<file path="src/rtl/pipeline_pkg.sv">
// Shared definitions for the pipeline hazard sequencer.
// Holds the FSM state encoding and the hard-wired zero register index.
package pipeline_pkg;

   typedef enum logic {
      RUN      = 1'b0,
      MEM_WAIT = 1'b1
   } state_t;

   localparam logic [4:0] REG_ZERO = 5'd0;

endpackage

</file>
<file path="src/rtl/sat_counter.sv">
// Up-counter that sticks at all-ones. Clear has priority over increment.
module sat_counter #(
   parameter int W = 8
) (
   input  logic         clk,
   input  logic         rst_n,
   input  logic         inc,
   input  logic         clr,
   output logic [W-1:0] count
);

   always_ff @(posedge clk or negedge rst_n) begin
      if (!rst_n) begin
         count <= '0;
      end else if (clr) begin
         count <= '0;
      end else if (inc && (count != {W{1'b1}})) begin
         count <= count + W'(1);
      end
   end

endmodule

</file>
<file path="src/rtl/pipeline_hazard_ctrl.sv">
// Stall/flush sequencer for the 5-stage pipeline: load-use bubbles, branch
// flushes and data-memory waits, plus saturating perf counters and a timeout flag.
module pipeline_hazard_ctrl
   import pipeline_pkg::*;
#(
   parameter int CNT_W   = 16,
   parameter int TIMEOUT = 255,
   parameter int TO_W    = 8
) (
   input  logic             clk,
   input  logic             rst_n,
   input  logic [4:0]       IF_ID_Rs1,
   input  logic [4:0]       IF_ID_Rs2,
   input  logic             IF_ID_useRs1,
   input  logic             IF_ID_useRs2,
   input  logic [4:0]       ID_EX_Rd,
   input  logic             ID_EX_memRead,
   input  logic             branch_taken,
   input  logic             dmem_req,
   input  logic             dmem_ready,
   output logic             PC_write,
   output logic             IF_ID_write,
   output logic             IF_ID_flush,
   output logic             ID_EX_write,
   output logic             ID_EX_flush,
   output logic             EX_MEM_write,
   output logic             MEM_WB_bubble,
   output logic [CNT_W-1:0] stall_cycles,
   output logic [CNT_W-1:0] flush_count,
   output logic             mem_timeout,
   output state_t           fsm_state
);

   state_t          state, next_state;
   logic            mem_stall;
   logic            load_use;
   logic            wait_inc, wait_clr;
   logic            timeout_hit;
   logic [TO_W-1:0] wait_cnt;

   assign mem_stall = dmem_req & ~dmem_ready;

   assign load_use = ID_EX_memRead && (ID_EX_Rd != REG_ZERO) &&
                     ((IF_ID_useRs1 && (IF_ID_Rs1 == ID_EX_Rd)) ||
                      (IF_ID_useRs2 && (IF_ID_Rs2 == ID_EX_Rd)));

   always_ff @(posedge clk or negedge rst_n) begin
      if (!rst_n) begin
         state <= RUN;
      end else begin
         state <= next_state;
      end
   end

   // Control outputs are purely combinational; reset forcing overrides everything.
   always_comb begin
      next_state    = mem_stall ? MEM_WAIT : RUN;
      PC_write      = 1'b1;
      IF_ID_write   = 1'b1;
      IF_ID_flush   = 1'b0;
      ID_EX_write   = 1'b1;
      ID_EX_flush   = 1'b0;
      EX_MEM_write  = 1'b1;
      MEM_WB_bubble = 1'b0;
      if (!rst_n) begin
         next_state    = RUN;
         PC_write      = 1'b0;
         IF_ID_write   = 1'b0;
         ID_EX_write   = 1'b0;
         EX_MEM_write  = 1'b0;
         IF_ID_flush   = 1'b1;
         ID_EX_flush   = 1'b1;
         MEM_WB_bubble = 1'b1;
      end else if (mem_stall) begin
         PC_write      = 1'b0;
         IF_ID_write   = 1'b0;
         ID_EX_write   = 1'b0;
         EX_MEM_write  = 1'b0;
         MEM_WB_bubble = 1'b1;
      end else if (branch_taken) begin
         // The dependent instruction of any load-use match is flushed here too.
         IF_ID_flush   = 1'b1;
         ID_EX_flush   = 1'b1;
      end else if (load_use) begin
         PC_write      = 1'b0;
         IF_ID_write   = 1'b0;
         ID_EX_flush   = 1'b1;
      end
   end

   assign wait_inc    = (state == MEM_WAIT) && mem_stall;
   assign wait_clr    = (state == MEM_WAIT) && !mem_stall;
   assign timeout_hit = (TIMEOUT != 0) && wait_inc && (int'(wait_cnt) >= TIMEOUT - 1);

   always_ff @(posedge clk or negedge rst_n) begin
      if (!rst_n) begin
         mem_timeout <= 1'b0;
      end else if (timeout_hit) begin
         mem_timeout <= 1'b1;
      end
   end

   sat_counter #(.W(TO_W)) u_wait_cnt (
      .clk   (clk),
      .rst_n (rst_n),
      .inc   (wait_inc),
      .clr   (wait_clr),
      .count (wait_cnt)
   );

   sat_counter #(.W(CNT_W)) u_stall_cnt (
      .clk   (clk),
      .rst_n (rst_n),
      .inc   (!PC_write),
      .clr   (1'b0),
      .count (stall_cycles)
   );

   sat_counter #(.W(CNT_W)) u_flush_cnt (
      .clk   (clk),
      .rst_n (rst_n),
      .inc   (!mem_stall && branch_taken),
      .clr   (1'b0),
      .count (flush_count)
   );

   assign fsm_state = state;

endmodule

</file>
<file path="config.mk">
export PLATFORM = asap7
export DESIGN_NAME = pipeline_hazard_ctrl
export DESIGN_NICKNAME = d
export VERILOG_FILES = /design/src/rtl/pipeline_pkg.sv /design/src/rtl/sat_counter.sv /design/src/rtl/pipeline_hazard_ctrl.sv
export SDC_FILE = /design/constraint.sdc
export NUM_CORES = 1
export LEC_CHECK = 0
export BUFFER_PORTS_ARGS = -buffer_cell BUFx4_ASAP7_75t_R
export CAP_MARGIN = 20
export CELL_PAD_IN_SITES_DETAIL_PLACEMENT = 0
export CELL_PAD_IN_SITES_GLOBAL_PLACEMENT = 1
export CORE_ASPECT_RATIO = 1.2
export CORE_MARGIN = 1
export CORE_UTILIZATION = 25
export CORNER = BC
export CTS_CLUSTER_DIAMETER = 30
export CTS_CLUSTER_SIZE = 8
export DETAILED_ROUTE_END_ITERATION = 10
export PLACE_DENSITY = 0.54
export SLEW_MARGIN = 10
export SYNTH_ARGS = -nofsm -noshare
export SYNTH_HDL_FRONTEND = slang
export SYNTH_SLANG_ARGS = --single-unit
</file>
<file path="constraint.sdc">
# times in ps, capacitances in fF
create_clock -name clk -period 224 [get_ports clk]
set_clock_uncertainty 20 [all_clocks]
set_input_delay 44.8 -clock clk [delete_from_list [all_inputs] [get_ports clk]]
set_output_delay 44.8 -clock clk [all_outputs]
set_load 1 [all_outputs]
</file>
==> flow_summary.ini, run 1 <==
[setup_path]
critPathMaxStageDelay_ps = 44
crit_path_end_kind = register
slowest_stage = DFFASRHQNx1
start_kind = register
crit_chain = OR4x1, OR5x1, OA21x2, AO21x2, BUFx6f, NAND3x2, XNOR2x1
critPathRequiredTime_ps = 234
crit_arrival_ps = 244
crit_fanout = 5
ff2ff_setup_slack_ps = -10
critPathKind = register to register
worst-r2r-cell-count = 7

[layout]
area_delta_synth_final_pct = 51.5
num-fill-cells = 688
drive_gt1_frac = 0.477
final_util = 0.384
nets = 414
diodes = 0
finalNonFillerCells = 484

[pwr]
irDropWorstVdd_v = 0.00586
power_switching_share = 0.318
p_sw_uw = 341
intPower_uw = 733
pwr-share-comb = 0.503
leakage_nw = 32.4
clock_power_share = 0.149
power_density_nw_per_um2 = 20700
seqPwrFrac = 0.348
finalPower_mw = 1.07

[synthesis]
synth_ff_type = DFFASRHQNx1
yosys_warnings = 1
seq_area_frac_synth = 0.465
avgSynthCellArea_um2 = 0.153
synthesis.area_um2 = 34.2
synthCells = 224
synth_cell_type_count = 32
ys_async_sr_fraction = 1.00
ys_seq_elements = 42

[cts]
tritoncts = done
postCtsHoldBufs = 0
root_buffer = BUFx4
numClockSinks = 42
cts.htree.levels = 2
clock_latency_ps = 42
cts_buffers = 5
path_clk_slew_ps = 17
cts_max_path_buffers = 2

[placement]
place.port_buffers = 63
place_ws_ps = -23.3
gp_congestion = 0.538
numPlacedInstances = 470
hpwl_um = 577

[routing]
drt-total-wl_um = 726
dr.pass1.iters = 3
vias = 2589
drc_errors = 0
antenna_left = 0
avgRoutedWirePerCell_um = 1.50
drtIter0Drc = 30
drt-vias-per-instance = 5.35

[run]
maxCapViolCount = 0

[timing]
slew_headroom = 0.657
hold_violations = 0
rsz0062_at_grt = yes
max_freq_mhz = 4270
setup_violations = 19
hold_ws_ps = 8.22
final.period_utilization = 1.04
period_minus_slack_ps = 234
report.final.slew_viol_count = 0
max_slew.worst_pin.slew_ps = 110
setup_ws_ps = -10.1

[global_route]
grt_max_degree = 44
grt_pass1_wl_mm = 1.19
grt_usage = 0.0493
grt_pass1_vias = 2644
grt_overflow = 0

[hold_path]
hold_class = input pin to register
hold_path_depth = 3

[die]
rows = 47
die_w_um = 12.7
io_pins = 64
core_area_um2 = 135
start_util = 0.254
die_h_um = 14.8
die-area_um2 = 188

[outcome]
violations = setup timing
outcome = finished, violations left
Yosys cell counts (4+ instances only):
library cell   n  area share
OA21x2         4       0.012
DFFASRHQNx1   42        0.47
XNOR2x1       11       0.056
INVx1         45       0.057
AOI21x1        5       0.017
XNOR2x2       19       0.089
AND3x1         4       0.010
NOR2x1         7       0.018
OA211x2        4       0.014
OR2x2          4       0.010
AND2x2        10       0.026
AO21x1         7       0.018
NAND2x1        4       0.010
OR4x1          8       0.024
OR3x1          7       0.018
OAI21x1       11       0.037
OR5x1          7       0.024
AND4x1         4       0.012
path summary, 6_finish.rpt:
check | from | endpoint
worst max-delay path | u_stall_cnt.count[3] | u_stall_cnt.count[5]
worst min-delay path | dmem_ready | fsm_state
worst max register to register | u_stall_cnt.count[3] | u_stall_cnt.count[5]
worst min register to register | mem_timeout | mem_timeout
max in group asynchronous | rst_n | u_flush_cnt.count[3]
min in group asynchronous | rst_n | fsm_state
layout by cell type (no fill, tap or decap), types with 2 or more instances in the layout:
master / synthesis / routed
AND2x2: 10 / 10
AND2x4: 2 / 2
AND3x1: 4 / 4
AND3x2: 2 / 2
AND4x1: 4 / 4
AO21x1: 7 / 6
AO21x2: 1 / 2
AOI21x1: 5 / 5
BUFx12f: 0 / 2
BUFx3: 0 / 59
BUFx4: 0 / 51
BUFx4f: 0 / 6
BUFx6f: 2 / 10
DFFASRHQNx1: 42 / 42
INVx1: 45 / 44
NAND2x1: 4 / 4
NAND3x2: 2 / 2
NOR2x1: 7 / 7
OA211x2: 4 / 4
OA21x2: 4 / 4
OAI21x1: 11 / 11
OR2x2: 4 / 3
OR3x1: 7 / 7
OR3x2: 2 / 2
OR4x1: 8 / 8
OR5x1: 7 / 7
OR5x2: 2 / 2
TIEHIx1: 1 / 42
XNOR2x1: 11 / 11
XNOR2x2: 19 / 19
area by class of cell:
type | count | area (µm²) | area share
Tie cell | 42 | 1.84 | 0.0354
Clock buffer | 6 | 0.685 | 0.0132
Inverter | 45 | 2.00 | 0.0385
Timing Repair Buffer | 123 | 12.5 | 0.242
Multi-Input combinational cell | 132 | 16.1 | 0.311
Sequential cell | 42 | 15.9 | 0.307
Tap cell | 94 | 2.74 | 0.0529
kinds of logic after synthesis:
logic type,after synthesis,synth area share
and+or+nand+nor,68,0.209
DFF,42,0.465
buffers and inverters,49,0.0703
AOI/OAI and AO/OA,33,0.104
other,1,0.00128
xor gates and xnor gates,31,0.150
flip-flops by register name (all words and copies together), names as in the netlist:
signal and count:
fsm_state 1, u_flush_cnt.count 16, u_wait_cnt.count 8, u_stall_cnt.count 16, mem_timeout 1
per-layer routing:
metal  wire length (µm)  global-route usage  part of all wire
M5                   43              0.0231             0.059
M6                    0                   0                 0
M7                    0                   0                 0
M2                  281              0.0985              0.39
M3                  358               0.102              0.49
M4                   42              0.0167             0.058
metrics by stage:
stage               TNS [ps]  area [µm²]
CTS                     -178        51.5
global placement        -275        49.5
detailed placement      -302        49.5
floorplan               -434        36.2
global route            -237        51.9
finish                  -106        51.9
power groups by stage:
| stage | clock, mW | sequential (mW) | combinational, mW |
|---|---|---|---|
| after floorplan | 0 | 0.406 | 0.253 |
| final | 0.160 | 0.374 | 0.540 |
| after detailed placement | 0 | 0.382 | 0.527 |
| after CTS | 0.167 | 0.375 | 0.545 |
| after global placement | 0 | 0.382 | 0.526 |
| after global routing | 0.174 | 0.378 | 0.568 |
worst max-delay path: cells and delay by family (launching register included):
family / cells / cell delay, ps
AO/OA/AOI/OAI: 2 / 44
flip-flops: 1 / 44
buffers and inverters: 1 / 17
AND/OR/NAND/NOR: 3 / 78
XOR/XNOR: 1 / 17
what timing repair did:
item,CTS,global route
endpoints found under the hold margin,0,0
setup endpoints to repair,31,32
setup buffers,5,3
pin swaps,30,9
gates resized for setup,31,3
No activity file was read; power rests on OpenSTA's default activity.
==> run 2, diff against run 1 <==
ABC_AREA = 1   (was not set)
PLACE_DENSITY = 0.52   (was 0.54)
==> run 2 against run 1 <==
Against the previous run: combinational power grew 68%; largest power group unchanged; count of clock-buffer cells in the layout grew 1; the flow now finishes without violations; critical endpoint is now IF_ID_write; die area grew 37%; sequential power rose by 6.1%; total power increased by 36%.
==> flow_summary.ini, run 2 <==
[outcome]
outcome = complete, no violations

[global_route]
grt_max_degree = 43
grt_usage = 0.0502
grt_overflow = 0
grt_pass1_vias = 3300
grt_pass1_wl_mm = 1.66

[layout]
layout_common_cells = BUFx4 (56), INVx1 (52), BUFx3 (49), DFFASRHQNx1 (42), TIEHIx1 (42)
reg.largest.list = u_flush_cnt.count x16, u_stall_cnt.count x16, u_wait_cnt.count x8
diodes = 0
nets = 524
area_delta_synth_final_pct = 35.4
drive_gt1_frac = 0.435
layout_commonest_cell = BUFx4

[pwr]
irDropWorstVdd_v = 0.00433
pwr-share-comb = 0.621
seqPwrFrac = 0.271
leakage_nw = 38.5
intPower_uw = 865
power_switching_share = 0.409
clock_power_share = 0.108
p_sw_uw = 599
power_density_nw_per_um2 = 21900

[routing]
drt-total-wl_mm = 1.00
drt-vias-per-instance = 5.35
drc_errors = 0
avgRoutedWirePerCell_um = 1.64
antenna_left = 0
vias = 3277
drtIter0Drc = 53
dr.pass1.iters = 4

[synthesis]
synth_cell_type_count = 36
yosys_warnings = 1
synthesis.area_um2 = 49.4
synthCells = 340
seq_area_frac_synth = 0.322
ys_seq_elements = 42
ys_async_sr_fraction = 1.00
yosysMostFrequentCell = INVx1
synth_common_cells = INVx1 (56), DFFASRHQNx1 (42), NOR2x1 (31)
synth_ff_type = DFFASRHQNx1
synth_area_leaders = DFFASRHQNx1 (32%), NOR3x2 (6.5%), AOI21x1 (6.1%)
synth_area_leader_cell = DFFASRHQNx1
synth_top_area_frac = 0.322
avgSynthCellArea_um2 = 0.145

[cts]
cts_max_path_buffers = 2
root_buffer = BUFx4
clock_latency_ps = 43
cts_buffers = 5
path_clk_slew_ps = 17
numClockSinks = 42
tritoncts = done
cts.htree.levels = 2

[timing]
final.period_utilization = 0.983
rsz0062_at_grt = yes
period_minus_slack_ps = 220
report.final.slew_viol_count = 0
setup_ws_ps = 3.82
setup_violations = 0
slew_headroom = 0.705
max_freq_mhz = 4540
hold_ws_ps = 4.40
max_slew.worst_pin.slew_ps = 94.5
hold_violations = 0

[setup_path]
critPathRequiredTime_ps = 159
crit_fanout = 3
crit_path_end_kind = primary output
reg2reg_from = u_stall_cnt.count[3]
start_kind = input pin
crit_path_start = IF_ID_Rs2[2]
crit_arrival_ps = 155
critPathKind = input pin to primary output

[die]
start_util = 0.256
die_h_um = 17.4
core_area_um2 = 194
io_pins = 64
die_w_um = 14.8
rows = 56
die-area_um2 = 258

[hold_path]
hold_class = input pin to asynchronous set/reset pin

[placement]
place.port_buffers = 63
hpwl_um = 827
place_ws_ps = -13.8
gp_congestion = 0.530

[run]
maxCapViolCount = 0
run 2: cell count changes after synthesis, moves of 11 or more:
| cell | before | now |
|---|---|---|
| NOR2x1 | 7 | 31 |
| AOI21x1 | 5 | 26 |
| NAND2x1 | 4 | 24 |
| XOR2x2 | 1 | 18 |
| NOR2x2 | 1 | 15 |
| INVx1 | 45 | 56 |
| NOR3x2 | 0 | 11 |
| OAI21x1 | 11 | 22 |
| XNOR2x1 | 11 | 0 |
| XNOR2x2 | 19 | 8 |
run 2: layer usage:
layer | wire, µm | vias up | GRT usage
M7 | 0 | - | 0
M6 | 0 | 0 | 0
M5 | 26 | 0 | 0.0152
M4 | 63 | 26 | 0.0197
M3 | 511 | 103 | 0.104
M2 | 402 | 1814 | 0.106
M1 | - | 1334 | -
run 2: power by group through the flow:
| stage | combinational (mW) | clock [mW] | sequential (mW) |
|---|---|---|---|
| detailed placement | 0.894 | 0 | 0.404 |
| global placement | 0.890 | 0 | 0.404 |
| CTS | 0.907 | 0.168 | 0.397 |
| finish | 0.909 | 0.159 | 0.397 |
| global route | 0.953 | 0.173 | 0.400 |
| floorplan | 0.601 | 0 | 0.420 |
run 2: worst max-delay path, stage by stage:
cell and delay, ps:
BUFx4 15, XNOR2x2 26, AND3x1 14, NAND2x1 9, AOI21x1 10, AOI21x1 17, BUFx4f 17
run 2: final timing paths:
path	slack, ps	cells past startpoint	to
max	4	7	IF_ID_write
min	4	3	u_flush_cnt.count[14]
max reg2reg	5	10	u_stall_cnt.count[2]
min reg2reg	21	1	u_flush_cnt.count[14]
max in group asynchronous	136	3	u_flush_cnt.count[6]
min in group clk	21	1	u_flush_cnt.count[14]
run 2: final cells by class:
type	instances	area, µm²
fillers	969	127
multi-input cells	220	28.9
flip-flops and latches	42	15.9
repair buffers	124	12.8
inverters	66	3.59
well taps	112	3.27
tie cells	42	1.84
clock buffers	7	0.656
run 2: repair_timing:
item,in CTS,in global routing
resized for setup,20,6
cloned,0,0
setup buffers,2,8
pin swaps,15,18
setup endpoints to repair,5,23
hold buffers,2,0
hold endpoints to repair,1,0
run 2: cells by family after synthesis:
family                 Yosys count  share of synthesized area
flip-flops                      42                      0.322
other                            1                   0.000885
AND/OR/NAND/NOR                125                      0.329
buffers and inverters           77                      0.101
XOR/XNOR                        26                     0.0843
AO/OA/AOI/OAI                   69                      0.163
run 2: per-stage QoR:
step	instance area (µm²)	util	power, mW	instances	setup TNS (ps)
3_5_place_dp	64.4	0.333	1.30	594	-192
2_1_floorplan	51.5	-	1.02	381	-244
4_1_cts	65.9	0.341	1.47	605	-0.954
5_1_grt	67.0	0.346	1.53	613	-31.0
3_3_place_gp	64.4	0.333	1.29	594	-169
6_report	67.0	0.346	1.46	613	0
==> run 3, diff against run 2 <==
PLACE_DENSITY = 0.53   (was 0.52)
SYNTH_HIERARCHICAL = 1   (was not set)
SYNTH_MINIMUM_KEEP_SIZE = 0   (was not set)
==> run 3 against run 2 <==
Against the previous run: clock power increased by 8%; sequential share of layout area decreased by 0.56 points; synthesized area increased by 5.0%; register-to-register slack improved by 11 ps; fmax decreased by 0.23%; first-iteration DRC count decreased by 51%; count of clock-buffer cells in the layout decreased by 1; synthesized cell count increased by 23%; critical endpoint is now PC_write; largest power group unchanged; highest routed layer unchanged.
==> flow_summary.ini, run 3 <==
[outcome]
outcome = complete, no violations

[setup_path]
critPathMaxStageDelay_ps = 27
crit_path_end_kind = primary output
ff2ff_setup_slack_ps = 16
crit_path_start = ID_EX_Rd[2]
cp_common_cell = AOI21x1
crit_fanout = 4
start_kind = input pin
critPathRequiredTime_ps = 159
r2r_end = u_stall_cnt/count[12]
worst-r2r-cell-count = 8
crit_arrival_ps = 156
crit_path_end = PC_write
critPathKind = input pin to primary output
slowest_stage = XOR2x2
reg2reg_from = u_stall_cnt/count[8]
crit_chain = BUFx4, XOR2x2, NOR2x2, NAND3x2, AOI21x1, AOI21x1, BUFx4f

[layout]
drive_gt1_frac = 0.291
nets = 596
post-route-cell-area_um2 = 68.6
reg.largest.list = u_flush_cnt/count x16, u_stall_cnt/count x16, u_wait_cnt/count x8
area_delta_synth_final_pct = 32.1
diodes = 0
num-fill-cells = 1065
final_util = 0.334
layout_common_cells = NAND2x1 (80), INVx1 (68), BUFx4 (61), NOR2x1 (53), OAI21x1 (43)
finalNonFillerCells = 690
layout_commonest_cell = NAND2x1

[cts]
numClockSinks = 42
cts.htree.levels = 2
cts_max_path_buffers = 2
clock_latency_ps = 44
root_buffer = BUFx4
path_clk_slew_ps = 20
tritoncts = done
cts_buffers = 5

[routing]
drt-total-wl_mm = 1.11
drt-vias-per-instance = 5.25
dr.pass1.iters = 3
drc_errors = 0
antenna_left = 0
vias = 3620
drtIter0Drc = 26
avgRoutedWirePerCell_um = 1.61

[global_route]
grt_max_degree = 44
grt_pass1_vias = 3702
grt_overflow = 0
grt_usage = 0.0526
grt_pass1_wl_mm = 1.80

[timing]
slew_headroom = 0.674
setup_ws_ps = 3.32
tns_ps = 0
max_freq_mhz = 4530
final.period_utilization = 0.985
hold_violations = 0
report.final.slew_viol_count = 0
rsz0062_at_grt = yes
period_minus_slack_ps = 221
max_slew.worst_pin.slew_ps = 104
setup_violations = 0

[placement]
hpwl_um = 911
place.port_buffers = 63
place_ws_ps = -16.9
placed_area_um2 = 67.9
gp_congestion = 0.538
numPlacedInstances = 687

[synthesis]
seq_area_frac_synth = 0.307
ys_async_sr_fraction = 1.00
synthesis.area_um2 = 51.9
synth_cell_type_count = 32
synth_area_leader_cell = DFFASRHQNx1
synthCells = 419
synth_common_cells = NAND2x1 (80), INVx1 (68), NOR2x1 (54)
avgSynthCellArea_um2 = 0.124
synth_ff_type = DFFASRHQNx1
synth_area_leaders = DFFASRHQNx1 (31%), NAND2x1 (13%), OAI21x1 (9.7%)
ys_seq_elements = 42
yosys_warnings = 35
yosysMostFrequentCell = NAND2x1
synth_top_area_frac = 0.307

[run]
maxCapViolCount = 0

[pwr]
leakage_nw = 38.4
power_density_nw_per_um2 = 8280
irDropWorstVdd_v = 0.00269

[hold_path]
hold_class = input pin to asynchronous set/reset pin

[die]
core_area_um2 = 205
io_pins = 64
rows = 58
die_h_um = 17.8
die_w_um = 15.2
start_util = 0.253
die-area_um2 = 270
==> run 3: layout make-up <==
type | instances | area [µm²] | share of cell area
clock buffer | 6 | 0.583 | 0.00851
clock inverter | 2 | 0.160 | 0.00234
inverter | 71 | 3.18 | 0.0464
multi-input combinational | 291 | 31.8 | 0.464
sequential | 42 | 15.9 | 0.232
tap | 116 | 3.38 | 0.0493
tie | 50 | 2.19 | 0.0319
timing repair buffer | 112 | 11.4 | 0.166
==> run 3: layer usage <==
layer | track usage | wire length, µm | vias to the layer above
M1 | - | - | 1508
M2 | 0.101 | 398 | 1976
M3 | 0.119 | 619 | 89
M4 | 0.0179 | 49 | 47
M5 | 0.0159 | 43 | 0
M6 | 0 | 0 | 0
M7 | 0 | 0 | -
==> run 3: worst min path at each step <==
| stage | from | endpoint | cells after the start |
|---|---|---|---|
| 6_report | rst_n | u_wait_cnt/count[3] | 2 |
| 3_5_place_dp | u_wait_cnt/count[7] | u_wait_cnt/count[7] | 1 |
| 4_1_cts | dmem_ready | fsm_state | 4 |
| 2_1_floorplan | rst_n | fsm_state | 0 |
| 5_1_grt | dmem_ready | fsm_state | 4 |
| 3_3_place_gp | u_wait_cnt/count[7] | u_wait_cnt/count[7] | 1 |
==> run 3: through the flow <==
step	power (mW)	hold WS, ps
CTS	0.578	8.81
global route	0.595	12.5
finish	0.567	11.5
floorplan	0.325	7.90
global placement	0.403	24.2
detailed placement	0.403	24.8
==> run 3: kinds of logic (layout without fill, tap and decap cells) <==
logic type                Yosys count  after routing  synth area share
AOI/OAI and AO/OA                  79             79             0.178
DFF                                42             42             0.307
and+or+nand+nor                   188            188             0.353
buffers and inverters              81            191            0.0792
other                               5             50           0.00421
xor gates and xnor gates           24             24            0.0786
==> run 3: repair_timing <==
action / CTS / global route
setup endpoints to repair: 3 / 5
pin swaps: 16 / 11
hold buffers: 2 / 0
gates resized for setup: 8 / 5
hold endpoints to repair: 1 / 0
setup buffers: 3 / 0
==> run 3: worst max-delay path: cells and delay by family <==
| family | cells | cell delay, ps |
|---|---|---|
| xor+xnor | 1 | 27 |
| buf+inv | 2 | 35 |
| simple gates | 2 | 22 |
| compound gates | 2 | 25 |
==> run 3: power breakdown <==
group / total (mW) / leakage, nW / internal (mW) / switching, mW
sequential: 0.197 / 4.27 / 0.181 / 0.0157
clock: 0.171 / 0.538 / 0.0647 / 0.107
combinational: 0.199 / 33.6 / 0.0928 / 0.106
